**src/rtl/instruction_queue.sv**
```systemverilog
// rtl/instruction_queue.sv - DEPTH-entry FIFO of fetched instruction words feeding the control module
//
// Purpose: buffers fetched instruction words between memory fetch and control.
//   The head opcode is always presented; the full head word only while IQ_rd_en=1.
//   Supports a pop handshake, branch flush, occupancy and sticky overflow/underflow.
// Ports:
//   IQ_clk, IQ_rst            clock, synchronous active-high reset
//   IQ_in, IQ_wr_en           instruction word and push request
//   IQ_adv                    pop request (retire head)
//   IQ_flush                  discard all entries, clear flags
//   IQ_rd_en                  expose low field of head word on IQ_out
//   IQ_out, IQ_opcode         head word / head opcode, zero when empty
//   IQ_valid, IQ_full         non-empty / count == DEPTH
//   IQ_count                  occupancy
//   IQ_ovf, IQ_udf            sticky dropped-push / pop-while-empty
module instruction_queue #(
    parameter int WIDTH = 16,
    parameter int OPC_W = 8,
    parameter int DEPTH = 4
) (
    input  logic                       IQ_clk,
    input  logic                       IQ_rst,
    input  logic [WIDTH-1:0]           IQ_in,
    input  logic                       IQ_wr_en,
    input  logic                       IQ_adv,
    input  logic                       IQ_flush,
    input  logic                       IQ_rd_en,
    output logic [WIDTH-1:0]           IQ_out,
    output logic [OPC_W-1:0]           IQ_opcode,
    output logic                       IQ_valid,
    output logic                       IQ_full,
    output logic [$clog2(DEPTH+1)-1:0] IQ_count,
    output logic                       IQ_ovf,
    output logic                       IQ_udf
);

    localparam int PW = $clog2(DEPTH);
    localparam int CW = $clog2(DEPTH+1);

    logic [WIDTH-1:0] mem [DEPTH];
    logic [PW-1:0]    rp;
    logic [PW-1:0]    wp;
    logic [CW-1:0]    count;
    logic             ovf;
    logic             udf;
    logic             push;
    logic             pop;
    logic             is_full;
    logic             is_empty;
    logic [WIDTH-1:0] head;

    assign is_full  = (count == CW'(DEPTH));
    assign is_empty = (count == '0);

    // A full queue can still accept a push when the head retires in the same cycle.
    assign pop  = IQ_adv & ~is_empty;
    assign push = IQ_wr_en & (~is_full | pop);

    always_ff @(posedge IQ_clk) begin
        if (IQ_rst) begin
            for (int i = 0; i < DEPTH; i++) begin
                mem[i] <= '0;
            end
            rp    <= '0;
            wp    <= '0;
            count <= '0;
            ovf   <= 1'b0;
            udf   <= 1'b0;
        end else if (IQ_flush) begin
            // Memory is left as-is; valid=0 gates every output while empty.
            rp    <= '0;
            wp    <= '0;
            count <= '0;
            ovf   <= 1'b0;
            udf   <= 1'b0;
        end else begin
            if (push) begin
                mem[wp] <= IQ_in;
                wp      <= wp + 1'b1;
            end
            if (pop) begin
                rp <= rp + 1'b1;
            end
            count <= count + CW'(push) - CW'(pop);
            if (IQ_wr_en && !push) begin
                ovf <= 1'b1;
            end
            if (IQ_adv && is_empty) begin
                udf <= 1'b1;
            end
        end
    end

    assign head      = mem[rp];
    assign IQ_valid  = ~is_empty;
    assign IQ_full   = is_full;
    assign IQ_count  = count;
    assign IQ_ovf    = ovf;
    assign IQ_udf    = udf;
    assign IQ_opcode = IQ_valid ? head[WIDTH-1 -: OPC_W] : '0;

    // The low field only exists when the opcode does not span the whole word.
    generate
        if (OPC_W < WIDTH) begin : g_low_field
            assign IQ_out = {IQ_opcode,
                             (IQ_valid & IQ_rd_en) ? head[WIDTH-OPC_W-1:0] : {(WIDTH-OPC_W){1'b0}}};
        end else begin : g_opcode_only
            assign IQ_out = IQ_opcode;
        end
    endgenerate

endmodule

```
**config.mk**
```make
export PLATFORM = ihp-sg13g2
export DESIGN_NAME = instruction_queue
export DESIGN_NICKNAME = d
export VERILOG_FILES = /design/src/rtl/instruction_queue.sv
export SDC_FILE = /design/constraint.sdc
export NUM_CORES = 1
export LEC_CHECK = 0
export BUFFER_PORTS_ARGS = -buffer_cell sg13g2_buf_1
export CAP_MARGIN = 40
export CORE_MARGIN = 30
export CORE_UTILIZATION = 31
export CTS_BUF_LIST = sg13g2_buf_4
export DETAILED_ROUTE_END_ITERATION = 16
export GPL_ROUTABILITY_DRIVEN = 0
export PLACE_DENSITY_LB_ADDON = 0.2
export SLEW_MARGIN = 20
export SYNTH_ARGS = -nofsm -noshare
export SYNTH_HDL_FRONTEND = slang
export SYNTH_SLANG_ARGS = --single-unit
```
**constraint.sdc**
```tcl
create_clock -name IQ_clk -period 1.9 [get_ports IQ_clk]
set_clock_uncertainty 0.15 [all_clocks]
set_input_delay 0.38 -clock IQ_clk [delete_from_list [all_inputs] [get_ports IQ_clk]]
set_output_delay 0.38 -clock IQ_clk [all_outputs]
set_load 0.05 [all_outputs]
```
Word level (Yosys, flattened, before mapping)
Memories as Yosys holds them, arrays and structs flattened. A register that Yosys moved wholly into a read port is not among the register bits.
Index checks and enable logic that the tools add are counted.
Widths: inputs -> output; s select.
{"block": "word_totals", "regBits": 9, "latch_bits": 0, "mem_bits_rw": 64, "rom_bits": 0, "out_inout_bits": 31, "elab_cells": 36, "mem_count": 1}
{"block": "op_classes", "n_addsub": 4, "mul": 0, "div_mod_pow": 0, "order_cmp": 0, "eq_ne": 1, "n_shift": 0, "mux": 13, "bitwise": 6, "reduce_logical": 6}
{"memory": "mem", "depth": 4, "width": 16, "read_ports": 1, "rd_ports_with_merged_regs": 1, "write_ports": 4, "line_no": "40", "text": "logic [WIDTH-1:0] mem [DEPTH];"}
{"cell": "$mux 16", "count": 1}
{"cell": "$mux 8", "count": 2}
{"cell": "$reduce_or 16->1", "count": 1}
{"cell": "$mux 1", "count": 7}
{"cell": "$mux 2", "count": 3}
{"cell": "$add 2x1->2 const B", "count": 2}
{"cell": "$add 3x1->3", "count": 1}
{"cell": "$and 1x1->1", "count": 3}
{"cell": "$eq 3x3->1 const B", "count": 1}
{"cell": "$logic_not 3->1", "count": 1}
{"cell": "$sub 3x1->3", "count": 1}
{"cell": "$logic_and 1x1->1", "count": 2}
{"cell": "$not 1->1", "count": 2}
{"cell": "$reduce_or 2->1", "count": 1}
{"cell": "$logic_not 1->1", "count": 1}
{"cell": "$or 1x1->1", "count": 1}

Longest topological paths before layout
Gate-level depths: netlist (run 1).
{"block": "depth", "word_depth": 11, "depth_mapped": 7, "ltp_nobuf": 5}

Least setup slack after synthesis (run 1)
No wires, ideal clock.
{"block": "synth_path", "path_type": "register to output", "start": "register count[1] (netlist: IQ_count[1])", "end": "output IQ_out[0]", "arrival_ns": 1.316, "required_time_ns": 1.370, "setup_slack_ns": 0.054, "path_stages_with_launch": 7, "path_buffers": 2, "path_cell_list": "dfrbpq_1 buf_8 nor3_1 inv_1 buf_2 nand2_1 nor2b_1"}
{"block": "synth_via", "elab_chain_cells": 4}
{"item": "from (decl)", "line_no": "43", "text": "logic [CW-1:0] count;"}
{"item": "from (signal assigned)", "line_no": "84", "text": "count <= count + CW'(push) - CW'(pop);"}
{"item": "$logic_not 3->1", "line_no": "53", "text": "assign is_empty = (count == '0);"}
{"item": "$not 1->1", "line_no": "95", "text": "assign IQ_valid = ~is_empty;"}
{"item": "named net IQ_valid", "line_no": "30", "text": "output logic IQ_valid,"}
{"item": "$and 1x1->1", "line_no": "106", "text": "(IQ_valid & IQ_rd_en) ? head[WIDTH-OPC_W-1:0] : {(WIDTH-OPC_W){1'b0}}};"}
{"item": "$mux 8", "line_no": "106"}
{"item": "to (decl)", "line_no": "28", "text": "output logic [WIDTH-1:0] IQ_out,"}
The timed path passes the listed nets, and every way through them passes these cells.

==> reports/metrics.yaml, run 1 <==
outcome:
  outcome: "finished with violations"
  violations: "fanout limit"
setup_path:
  cp_slowest_stage_delay_ns: 0.25
  cp-start-kind: "register"
  endpoint_kind: "output port"
  reg2reg_from: "IQ_count[0]"
  cp-endpoint: "IQ_out[4]"
  critPathSlowestCell: "mux4_1"
  rrSetupSlack_ns: 0.47
  required_ns: 1.37
  reg2reg_depth: 7
  cp_common_cell: "buf_4"
  cp_cell_sequence: "buf_4 > buf_4 > mux4_1 > nor2b_1 > buf_8"
  path_max_fanout: 8
  rr_endpoint: "mem[1][12]"
  cp_data_arrival_time_ns: 1.27
  critPathKind: "reg2out"
timing:
  min_period_ns: 1.796
  fmax_mhz: 556.9
  drv_slew: 0
  post-route-period-util: 0.9452
  rsz0062_at_grt: "yes"
  timing.final.hold_violations: 0
  setup_viol: 0
  max-slew-margin-rel: 0.9085
  tightestPinTransition_ns: 0.2294
  fanout_violations: 1
logic_synthesis:
  synth_ff_type: "dfrbpq_1"
  yosys.area.top_type: "dfrbpq_1"
  ys_types: 33
  synthCells: 370
  ys_seq_elements: 75
  netlist_top_cells_area: "dfrbpq_1, mux4_1, mux2_1"
  synthDominantCellAreaShare: 0.5035
  ys_warn_count: 1
  synth_area_um2: 7298
  avgSynthCellArea_um2: 19.72
  synth.yosys.seq_area_share: 0.5035
final_layout:
  utilization: 0.3705
  drive_gt1_frac: 0.1067
  layout_common_cells: "dfrbpq_1, tiehi, buf_1, nor2b_1, a21oi_1"
  diodes: 0
  final_cells: 525
  syn_to_final_growth_pct: 17.53
  final_area_um2: 8577
  final_nets: 544
global_route:
  grt_usage: 0.04560
  first_global_vias: 3255
  grt_max_degree: 17
  gr-total-overflow: 0
  use_metal2: 0.1097
  grt_first_pass_wirelength_um: 23080
  antenna_found_initial: 0
  use_metal3: 0.07605
  metal4_usage: 0
  grt_busiest_layer: "Metal2"
run:
  max_cap_viol_count: 0
floorplanning:
  initial_core_util: 0.3152
  io_pins: 53
  num_rows: 40
  core_um2: 23150
  dieArea_um2: 45550
  tap_cells: 0
  chipWidth_um: 213.4
  die_h_um: 213.4
routing:
  wl_per_cell_um: 28.99
  viasPerCell: 5.815
  drtPass1Iterations: 4
  postRouteWirelength_um: 15220
  dr_total_vias: 3053
  ant_nets: 0
  drt-initial-drc-count: 121
  drc: 0
power:
  comb_power_share: 0.058
  p_int_mw: 2.571
  peakVddDrop_uv: 4385
  swShare: 0.1606
  seqPwrFrac: 0.709
  total_power_mw: 3.064
  switching_power_uw: 492.2
  power_density_nw_per_um2: 357.3
  p_clk_frac: 0.233
  power_leakage_nw: 941.2
clocking:
  ctsLongestPathBuffers: 2
  cts_tree: "done"
  cts_htree_levels: 4
  post-cts-setup-buffers: 0
  cts.sinks: 75
  clk_latency_ns: 0.29
  cts.clk_slew.worst_paths_ns: 0.05
  numCtsBuffers: 17
  cts_root_buf: "buf_4"
placed_design:
  post-dp-hpwl_um: 11700
  numPortBuffers: 52
  place_area_um2: 8266
  placed_cells: 504
hold_path:
  worst_hold_path_type: "reg2reg"
-- area by class of cell --
| class | count | area, um^2 |
|---|---|---|
| timing repair buffer | 104 | 965.3 |
| multi-input combinational | 245 | 3095 |
| fill | 1482 | 14580 |
| tie | 75 | 544.3 |
| inverter | 4 | 23.59 |
| sequential | 75 | 3674 |
| clock buffer | 17 | 246.8 |
| clock inverter | 5 | 27.22 |
-- cell families after synthesis --
kind of cell	share of synthesized area
flops	0.5035
other cells	0.0009945
buf+inv	0.07285
compound gates	0.09597
simple gates	0.1556
mux	0.1631
xor+xnor	0.007956
-- routing by layer --
layer,routed length (um),vias up,part of all wire
Metal1,-,1626,-
Metal4,135,0,0.0089
Metal5,0,-,0
Metal3,6992,34,0.46
Metal2,8092,1393,0.53
-- cells in the mapped netlist, types with 2 or more instances --
cell type	count
dfrbpq_1	75
nor2b_1	45
a21oi_1	38
o21ai_1	36
mux2_1	32
nand4_1	32
buf_1	23
mux4_1	16
and2_1	9
buf_4	9
buf_2	8
nor2_1	8
nand3_1	5
buf_8	4
inv_1	4
nand2_1	4
nand3b_1	3
xor2_1	3
nor2b_2	2
-- critical path, delay by kind of cell, from the launching register on --
kind	cells	cell delay [ns]
AND/OR/NAND/NOR	1	0.09
multiplexers	1	0.25
buffers and inverters	3	0.44
flip-flops	1	0.20
-- stage by stage --
stage	hold WS, ns	setup WS [ns]	setup TNS [ns]
global route	0.1506	-0.04699	-0.1835
finish	0.1330	0.1042	0
CTS	0.1397	-0.0006710	-0.0009006
detailed placement	0.1253	0.2382	0
floorplan	0.1350	0.05432	0
global placement	0.1221	0.2319	0
-- power by group through the flow --
stage / Sequential (mW) / Combinational (mW) / Clock (mW)
3_3_place_gp: 2.20 / 0.176 / 0
6_report: 2.17 / 0.179 / 0.713
3_5_place_dp: 2.20 / 0.177 / 0
2_1_floorplan: 2.20 / 0.129 / 0
5_1_grt: 2.17 / 0.199 / 0.802
4_1_cts: 2.17 / 0.179 / 0.746
-- timing repair --
| item | CTS | global route |
|---|---|---|
| hold endpoints to repair | 0 | 0 |
| gates resized for setup | 3 | 15 |
| endpoints found under the setup margin | 22 | 20 |
| hold buffers | 0 | 0 |
-- state kept, by name, summed over array words and instances, names as in the netlist, named ones only --
name,flops
IQ_count,3
IQ_ovf,1
IQ_udf,1
mem,64
rp,2
wp,2
-- worst min-delay path by stage --
stage	start	cells past startpoint	end	slack, ns
final	IQ_ovf	2	IQ_ovf	0.13
after global routing	IQ_ovf	2	IQ_ovf	0.15
after CTS	IQ_ovf	2	IQ_ovf	0.14
after detailed placement	IQ_ovf	2	IQ_ovf	0.13
after global placement	IQ_ovf	2	IQ_ovf	0.12
after floorplan	mem[1][0]	2	mem[1][0]	0.14
No activity file was read; power rests on OpenSTA's default activity.
==> inputs of run 2 (changes only) <==
--- a/config.mk
+++ b/config.mk
@@ -13,6 +13,7 @@
 export DETAILED_ROUTE_END_ITERATION = 16
 export GPL_ROUTABILITY_DRIVEN = 0
 export PLACE_DENSITY_LB_ADDON = 0.2
+export SETUP_SLACK_MARGIN = 0.15
 export SLEW_MARGIN = 20
 export SYNTH_ARGS = -nofsm -noshare
 export SYNTH_HDL_FRONTEND = slang
==> run 2 against run 1 <==
Net effect:
- non-clock buffer count rose by 6
- design area increased by 3.6%
- the run still ends with fanout limit unresolved
- worst hold slack worse by 0.0036 ns
- sequential cell count stayed put
- highest routed layer unchanged
- count of clock-buffer cells in the layout is the same
- final cell count up 1.1%
- sequential share of layout area shrank 1.4 points
- critical path depth is 1 higher
- global-route usage is essentially flat
- utilization rose by 1.3 points
==> reports/metrics.yaml, run 2 (synthesis gave the netlist of run 1 again) <==
outcome:
  outcome: "finished with violations"  # unchanged
  violations: "fanout limit"  # unchanged
routing:
  dr_total_vias: 3062  # was 3053
  wl_per_cell_um: 28.15  # was 28.99 um
  viasPerCell: 5.766  # was 5.815
  postRouteWirelength_um: 14950  # was 15220 um
  drtPass1Iterations: 4  # unchanged
  ant_nets: 0  # unchanged
  drt-initial-drc-count: 111  # was 121
  drc: 0  # unchanged
clocking:
  cts.sinks: 75  # unchanged
  numCtsBuffers: 17  # unchanged
  cts_htree_levels: 4  # unchanged
  ctsLongestPathBuffers: 2  # unchanged
  cts_tree: "done"  # unchanged
  cts.clk_slew.worst_paths_ns: 0.05  # about the same
  clk_latency_ns: 0.29  # about the same
  cts_root_buf: "buf_4"  # unchanged
  holdBufCountCts: 0  # unchanged
timing:
  setup_viol: 0  # unchanged
  fmax_mhz: 609.6  # was 556.9 MHz
  drv_slew: 0  # unchanged
  tns_ns: 0  # unchanged
  fanout_violations: 1  # unchanged
  tightestPinTransition_ns: 0.2412  # was 0.2294 ns
  timing.final.hold_violations: 0  # unchanged
  rsz0062_at_grt: "yes"  # unchanged
  post-route-period-util: 0.8634  # was 0.9452
  max-slew-margin-rel: 0.9038  # was 0.9085
  min_period_ns: 1.640  # was 1.796 ns
placed_design:
  numPortBuffers: 52  # unchanged
  post-dp-hpwl_um: 11690  # was 11700 um
floorplanning:
  core_um2: 23150  # unchanged
  num_rows: 40  # unchanged
  chipWidth_um: 213.4  # unchanged
  die_h_um: 213.4  # unchanged
  dieArea_um2: 45550  # unchanged
  initial_core_util: 0.3152  # unchanged
  io_pins: 53  # unchanged
  tap_cells: 0  # unchanged
hold_path:
  worst_hold_path_type: "reg2reg"  # unchanged
power:
  total_power_mw: 3.061  # was 3.064 mW
  power_density_nw_per_um2: 344.6  # was 357.3 nW/um^2
  power_leakage_nw: 931.3  # was 941.2 nW
  peakVddDrop_uv: 3229  # was 4385 uV
final_layout:
  layout_common_cells: "tiehi, buf_1, dfrbpq_1, nor2b_1, a21oi_1"  # was dfrbpq_1, tiehi, buf_1, nor2b_1, a21oi_1
  diodes: 0  # unchanged
  largest-register: "mem"  # unchanged
  drive_gt1_frac: 0.1375  # was 0.1067
  syn_to_final_growth_pct: 21.73  # was 17.53%
  largest_register_ff_count: 64  # unchanged
  final_common_cell: "tiehi"
  utilization: 0.3837  # was 0.3705
  final_nets: 550  # was 544
setup_path:
  cp_data_arrival_time_ns: 1.11  # was 1.27 ns
  required_ns: 1.37  # about the same
  path_max_fanout: 8  # unchanged
  endpoint_kind: "output port"  # unchanged
  critPathKind: "reg2out"  # unchanged
  cp-start-kind: "register"  # unchanged
  rrSetupSlack_ns: 0.45  # was 0.47 ns
global_route:
  gr-total-overflow: 0  # unchanged
  grt_usage: 0.04573  # was 0.04560
  grt_max_degree: 17  # unchanged
  antenna_found_initial: 0  # unchanged
  grt_first_pass_wirelength_um: 23000  # was 23080 um
  first_global_vias: 3305  # was 3255
run:
  max_cap_viol_count: 0  # unchanged
## run 2: cell count changes in the layout (fill, tap and decap cells not counted)
cell / change
buf_2: -10
dfrbpq_2: +3
and2_2: +8
dfrbpq_1: -3
and2_1: -8
buf_8: +16
## run 2: final cells by class
cell class                 count  area (um^2)
sequential                    75         3680
timing repair buffer         110         1252
clock inverter                 5        27.22
clock buffer                  17        246.8
inverter                       4        23.59
tie                           75        544.3
multi-input combinational    245         3110
fill                        1477        14270
## run 2: stage by stage
| stage | hold slack, ns | setup WS [ns] | instances | cell area (um^2) |
|---|---|---|---|---|
| 2_1_floorplan | 0.1350 | 0.05435 | 444 | 7864 |
| 3_3_place_gp | 0.1204 | 0.2932 | 504 | 8539 |
| 3_5_place_dp | 0.1239 | 0.2366 | 504 | 8539 |
| 4_1_cts | 0.1364 | 0.1755 | 526 | 8842 |
| 5_1_grt | 0.1326 | 0.1393 | 531 | 8883 |
| 6_report | 0.1294 | 0.2595 | 531 | 8883 |
## run 2: final timing paths
kind / to / cells past startpoint / startpoint
max: IQ_out[12] / 6 / IQ_count[1]
min: IQ_ovf / 2 / IQ_ovf
max reg2reg: mem[1][8] / 6 / IQ_count[0]
min reg2reg: IQ_ovf / 2 / IQ_ovf
## run 2: power breakdown
| part | switching [mW] | internal, mW |
|---|---|---|
| Sequential | 0.00916 | 2.16 |
| Clock | 0.366 | 0.333 |
| Combinational | 0.107 | 0.0807 |
## run 2: per-layer routing
metal | GRT usage | wire (um) | share of wire
Metal2 | 0.1069 | 7593 | 0.51
Metal3 | 0.07871 | 7112 | 0.48
Metal4 | 0 | 243 | 0.016
Metal5 | 0 | 0 | 0
## run 2: critical path, cell delays in order (launching register included)
cell and delay (ns):
dfrbpq_1 0.22, nor3_2 0.11, inv_2 0.07, buf_4 0.11, buf_1 0.10, and2_2 0.11, buf_8 0.09
## run 2: repair_timing
action / 4_1_cts / 5_1_grt
pin swaps: 0 / 1
endpoints found under the setup margin: 25 / 20
setup buffers: 0 / 5
hold endpoints to repair: 0 / 0
resized for setup: 10 / 2
gates cloned: 0 / 0
==> inputs of run 3 (changes only) <==
--- a/config.mk
+++ b/config.mk
@@ -5,6 +5,7 @@
 export SDC_FILE = /design/constraint.sdc
 export NUM_CORES = 1
 export LEC_CHECK = 0
+export ABC_AREA = 1
 export BUFFER_PORTS_ARGS = -buffer_cell sg13g2_buf_1
 export CAP_MARGIN = 40
 export CORE_MARGIN = 30
==> run 3 against run 2 <==
Net effect:
- the flow still finishes with violations (fanout limit)
- sequential cell count stayed put
- clock power is 7.4% higher
- register-to-register slack hardly changed
- first-iteration DRC count is 11% higher
- power is 4.8% higher
- final cell count is 19% higher
- critical path type unchanged
==> reports/metrics.yaml, run 3 <==
power:
  swShare: 0.1840  # was 0.1575
  power_density_nw_per_um2: 364.3  # was 344.6 nW/um^2
  total_power_mw: 3.208  # was 3.061 mW
  power_leakage_nw: 851.2  # was 931.3 nW
  peakVddDrop_uv: 5708  # was 3229 uV
  comb_power_share: 0.079  # was 0.061
  switching_power_uw: 590.2  # was 482.0 uW
  p_int_mw: 2.617  # was 2.578 mW
  p_clk_frac: 0.235  # was 0.229
  seqPwrFrac: 0.686  # was 0.710
timing:
  max-slew-margin-rel: 0.9033  # was 0.9038
  timing.final.hold_violations: 0  # unchanged
  post-route-period-util: 0.8808  # was 0.8634
  setup_viol: 0  # unchanged
  fmax_mhz: 597.5  # was 609.6 MHz
  rsz0062_at_grt: "yes"  # unchanged
  fanout_violations: 1  # unchanged
  min_period_ns: 1.674  # was 1.640 ns
  tightestPinTransition_ns: 0.2424  # was 0.2412 ns
  drv_slew: 0  # unchanged
  fin_ws_ns: 0.2264  # was 0.2595 ns
  tns_ns: 0  # unchanged
logic_synthesis:
  synth_area_um2: 6860  # was 7298 um^2
  synth_common_cells: "o21ai_1, inv_1, dfrbpq_1"  # was dfrbpq_1, nor2b_1, a21oi_1
  ys_types: 22  # was 33
  synth.yosys.seq_area_share: 0.5356  # was 0.5035
  synthDominantCellAreaShare: 0.5356  # was 0.5035
  ys_warn_count: 1  # unchanged
  ys_seq_elements: 75  # unchanged
  post-synth-top-count-cell: "o21ai_1"  # was dfrbpq_1
  avgSynthCellArea_um2: 14.88  # was 19.72 um^2
  yosys.area.top_type: "dfrbpq_1"  # unchanged
  netlist_top_cells_area: "dfrbpq_1, o21ai_1, a21oi_1"  # was dfrbpq_1, mux4_1, mux2_1
  synth_ff_type: "dfrbpq_1"  # unchanged
  synthCells: 461  # was 370
routing:
  drt-initial-drc-count: 123  # was 111
  drtPass1Iterations: 4  # unchanged
  dr_total_vias: 3232  # was 3062
  wl_per_cell_um: 23.21  # was 28.15 um
  ant_nets: 0  # unchanged
  drc: 0  # unchanged
  viasPerCell: 5.122  # was 5.766
  postRouteWirelength_um: 14650  # was 14950 um
setup_path:
  path_max_fanout: 6  # was 8
  cp-start-kind: "register"  # unchanged
  required_ns: 1.37  # about the same
  critPathKind: "reg2out"  # unchanged
  reg2reg_from: "IQ_count[0]"  # unchanged
  cp_data_arrival_time_ns: 1.14  # was 1.11 ns
  endpoint_kind: "output port"  # unchanged
  rrSetupSlack_ns: 0.46  # was 0.45 ns
  reg2reg_depth: 10  # was 6
  cp-endpoint: "IQ_out[14]"  # was IQ_out[12]
  rr_endpoint: "mem[0][1]"  # was mem[1][8]
floorplanning:
  chipWidth_um: 208.8  # was 213.4 um
  num_rows: 39  # was 40
  tap_cells: 0  # unchanged
  io_pins: 53  # unchanged
  initial_core_util: 0.3137  # was 0.3152
  die_h_um: 208.8  # was 213.4 um
  core_um2: 21870  # was 23150 um^2
  dieArea_um2: 43580  # was 45550 um^2
final_layout:
  final_common_cell: "o21ai_1"  # was tiehi
  drive_gt1_frac: 0.2044  # was 0.1375
  fillCellCount: 1427  # was 1477
  largest-register: "mem"  # unchanged
  final_nets: 640  # was 550
  diodes: 0  # unchanged
  syn_to_final_growth_pct: 28.35  # was 21.73%
  final_area_um2: 8805  # was 8883 um^2
  layout_common_cells: "o21ai_1, inv_1, tiehi, dfrbpq_1"  # was tiehi, buf_1, dfrbpq_1, nor2b_1, a21oi_1
  largest_register_ff_count: 64  # unchanged
clocking:
  ctsLongestPathBuffers: 2  # unchanged
  cts_htree_levels: 4  # unchanged
  cts.clk_slew.worst_paths_ns: 0.04  # was 0.05 ns
  holdBufCountCts: 0  # unchanged
  cts_tree: "done"  # unchanged
  numCtsBuffers: 17  # unchanged
  cts_root_buf: "buf_4"  # unchanged
  cts.sinks: 75  # unchanged
  clk_latency_ns: 0.30  # was 0.29 ns
placed_design:
  post-dp-hpwl_um: 11560  # was 11690 um
  place_worst_setup_slack_ns: 0.2195  # was 0.2366 ns
  numPortBuffers: 52  # unchanged
  place_area_um2: 8190  # was 8539 um^2
run:
  max_cap_viol_count: 0  # unchanged
hold_path:
  worst_hold_path_type: "reg2reg"  # unchanged
global_route:
  grt_usage: 0.04631  # was 0.04573
  grt_first_pass_wirelength_um: 22200  # was 23000 um
  first_global_vias: 3377  # was 3305
  gr-total-overflow: 0  # unchanged
  antenna_found_initial: 0  # unchanged
  grt_max_degree: 17  # unchanged
outcome:
  outcome: "finished with violations"  # unchanged
  violations: "fanout limit"  # unchanged
==> run 3: cell count changes in the layout (fill, tap and decap cells not counted), sizes merged, moves of 2 or more <==
| cell | change |
|---|---|
| inv | +88 |
| nand2 | +74 |
| o21ai | +63 |
| nor2b | -44 |
| mux2 | -32 |
| nand4 | -32 |
| buf | -18 |
| nor2 | +18 |
| mux4 | -16 |
| a21oi | +12 |
| and2 | -9 |
| nor3 | +4 |
| nand3b | -3 |
| xor2 | -2 |
==> run 3: kinds of logic after synthesis <==
| group | share of synthesized area |
|---|---|
| xor+xnor | 0.004232 |
| compound gates | 0.1984 |
| other cells | 0.001058 |
| buf+inv | 0.1066 |
| flops | 0.5356 |
| simple gates | 0.1542 |
==> run 3: layout make-up <==
type,instances,area (um^2),share of cell area
Clock buffer,17,246.8,0.02802
Clock inverter,15,81.65,0.009273
Inverter,82,479.0,0.05440
Multi-Input combinational cell,275,2578,0.2928
Sequential cell,75,3683,0.4183
Tie cell,75,544.3,0.06182
Timing Repair Buffer,92,1192,0.1354
==> run 3: power groups by stage <==
stage / Combinational [mW] / Clock (mW) / Sequential (mW)
after CTS: 0.241 / 0.776 / 2.20
after global placement: 0.236 / 0 / 2.23
after floorplan: 0.152 / 0 / 2.23
after global routing: 0.282 / 0.840 / 2.20
final: 0.253 / 0.752 / 2.20
after detailed placement: 0.237 / 0 / 2.23
==> run 3: routing by layer <==
layer	vias up	share of wire	wire length [um]	global-route usage
Metal1	1777	-	-	-
Metal2	1412	0.52	7670	0.1102
Metal3	43	0.45	6626	0.07826
Metal4	0	0.024	349	0
Metal5	-	0	0	0
==> run 3: repair_timing <==
action                     in CTS  in global routing
setup endpoints to repair      24                 24
resized for setup              13                 38
pin swaps                       3                  9
setup buffers                   3                  4
==> run 3: worst min path at each step <==
stage / startpoint / to / slack [ns] / cells after the start
6_report: IQ_udf / IQ_udf / 0.14 / 2
5_1_grt: IQ_in[0] / mem[2][0] / 0.12 / 3
4_1_cts: IQ_in[0] / mem[0][0] / 0.14 / 3
3_5_place_dp: IQ_udf / IQ_udf / 0.13 / 2
3_3_place_gp: mem[0][0] / mem[0][0] / 0.13 / 2
2_1_floorplan: mem[2][0] / mem[2][0] / 0.12 / 2
==> run 3: worst max-delay path: stages, from the launching register on <==
cell and delay, ns:
dfrbpq_2 0.25, buf_8 0.10, buf_2 0.09, a21oi_1 0.08, o21ai_1 0.07, a21oi_2 0.12, buf_8 0.12
==> run 3: stage by stage <==
stage	utilization	cells	hold slack, ns
detailed placement	0.3746	592	0.1294
floorplan	-	535	0.1179
CTS	0.3921	627	0.1358
global route	0.4027	631	0.1198
global placement	0.3746	592	0.1307
finish	0.4027	631	0.1358
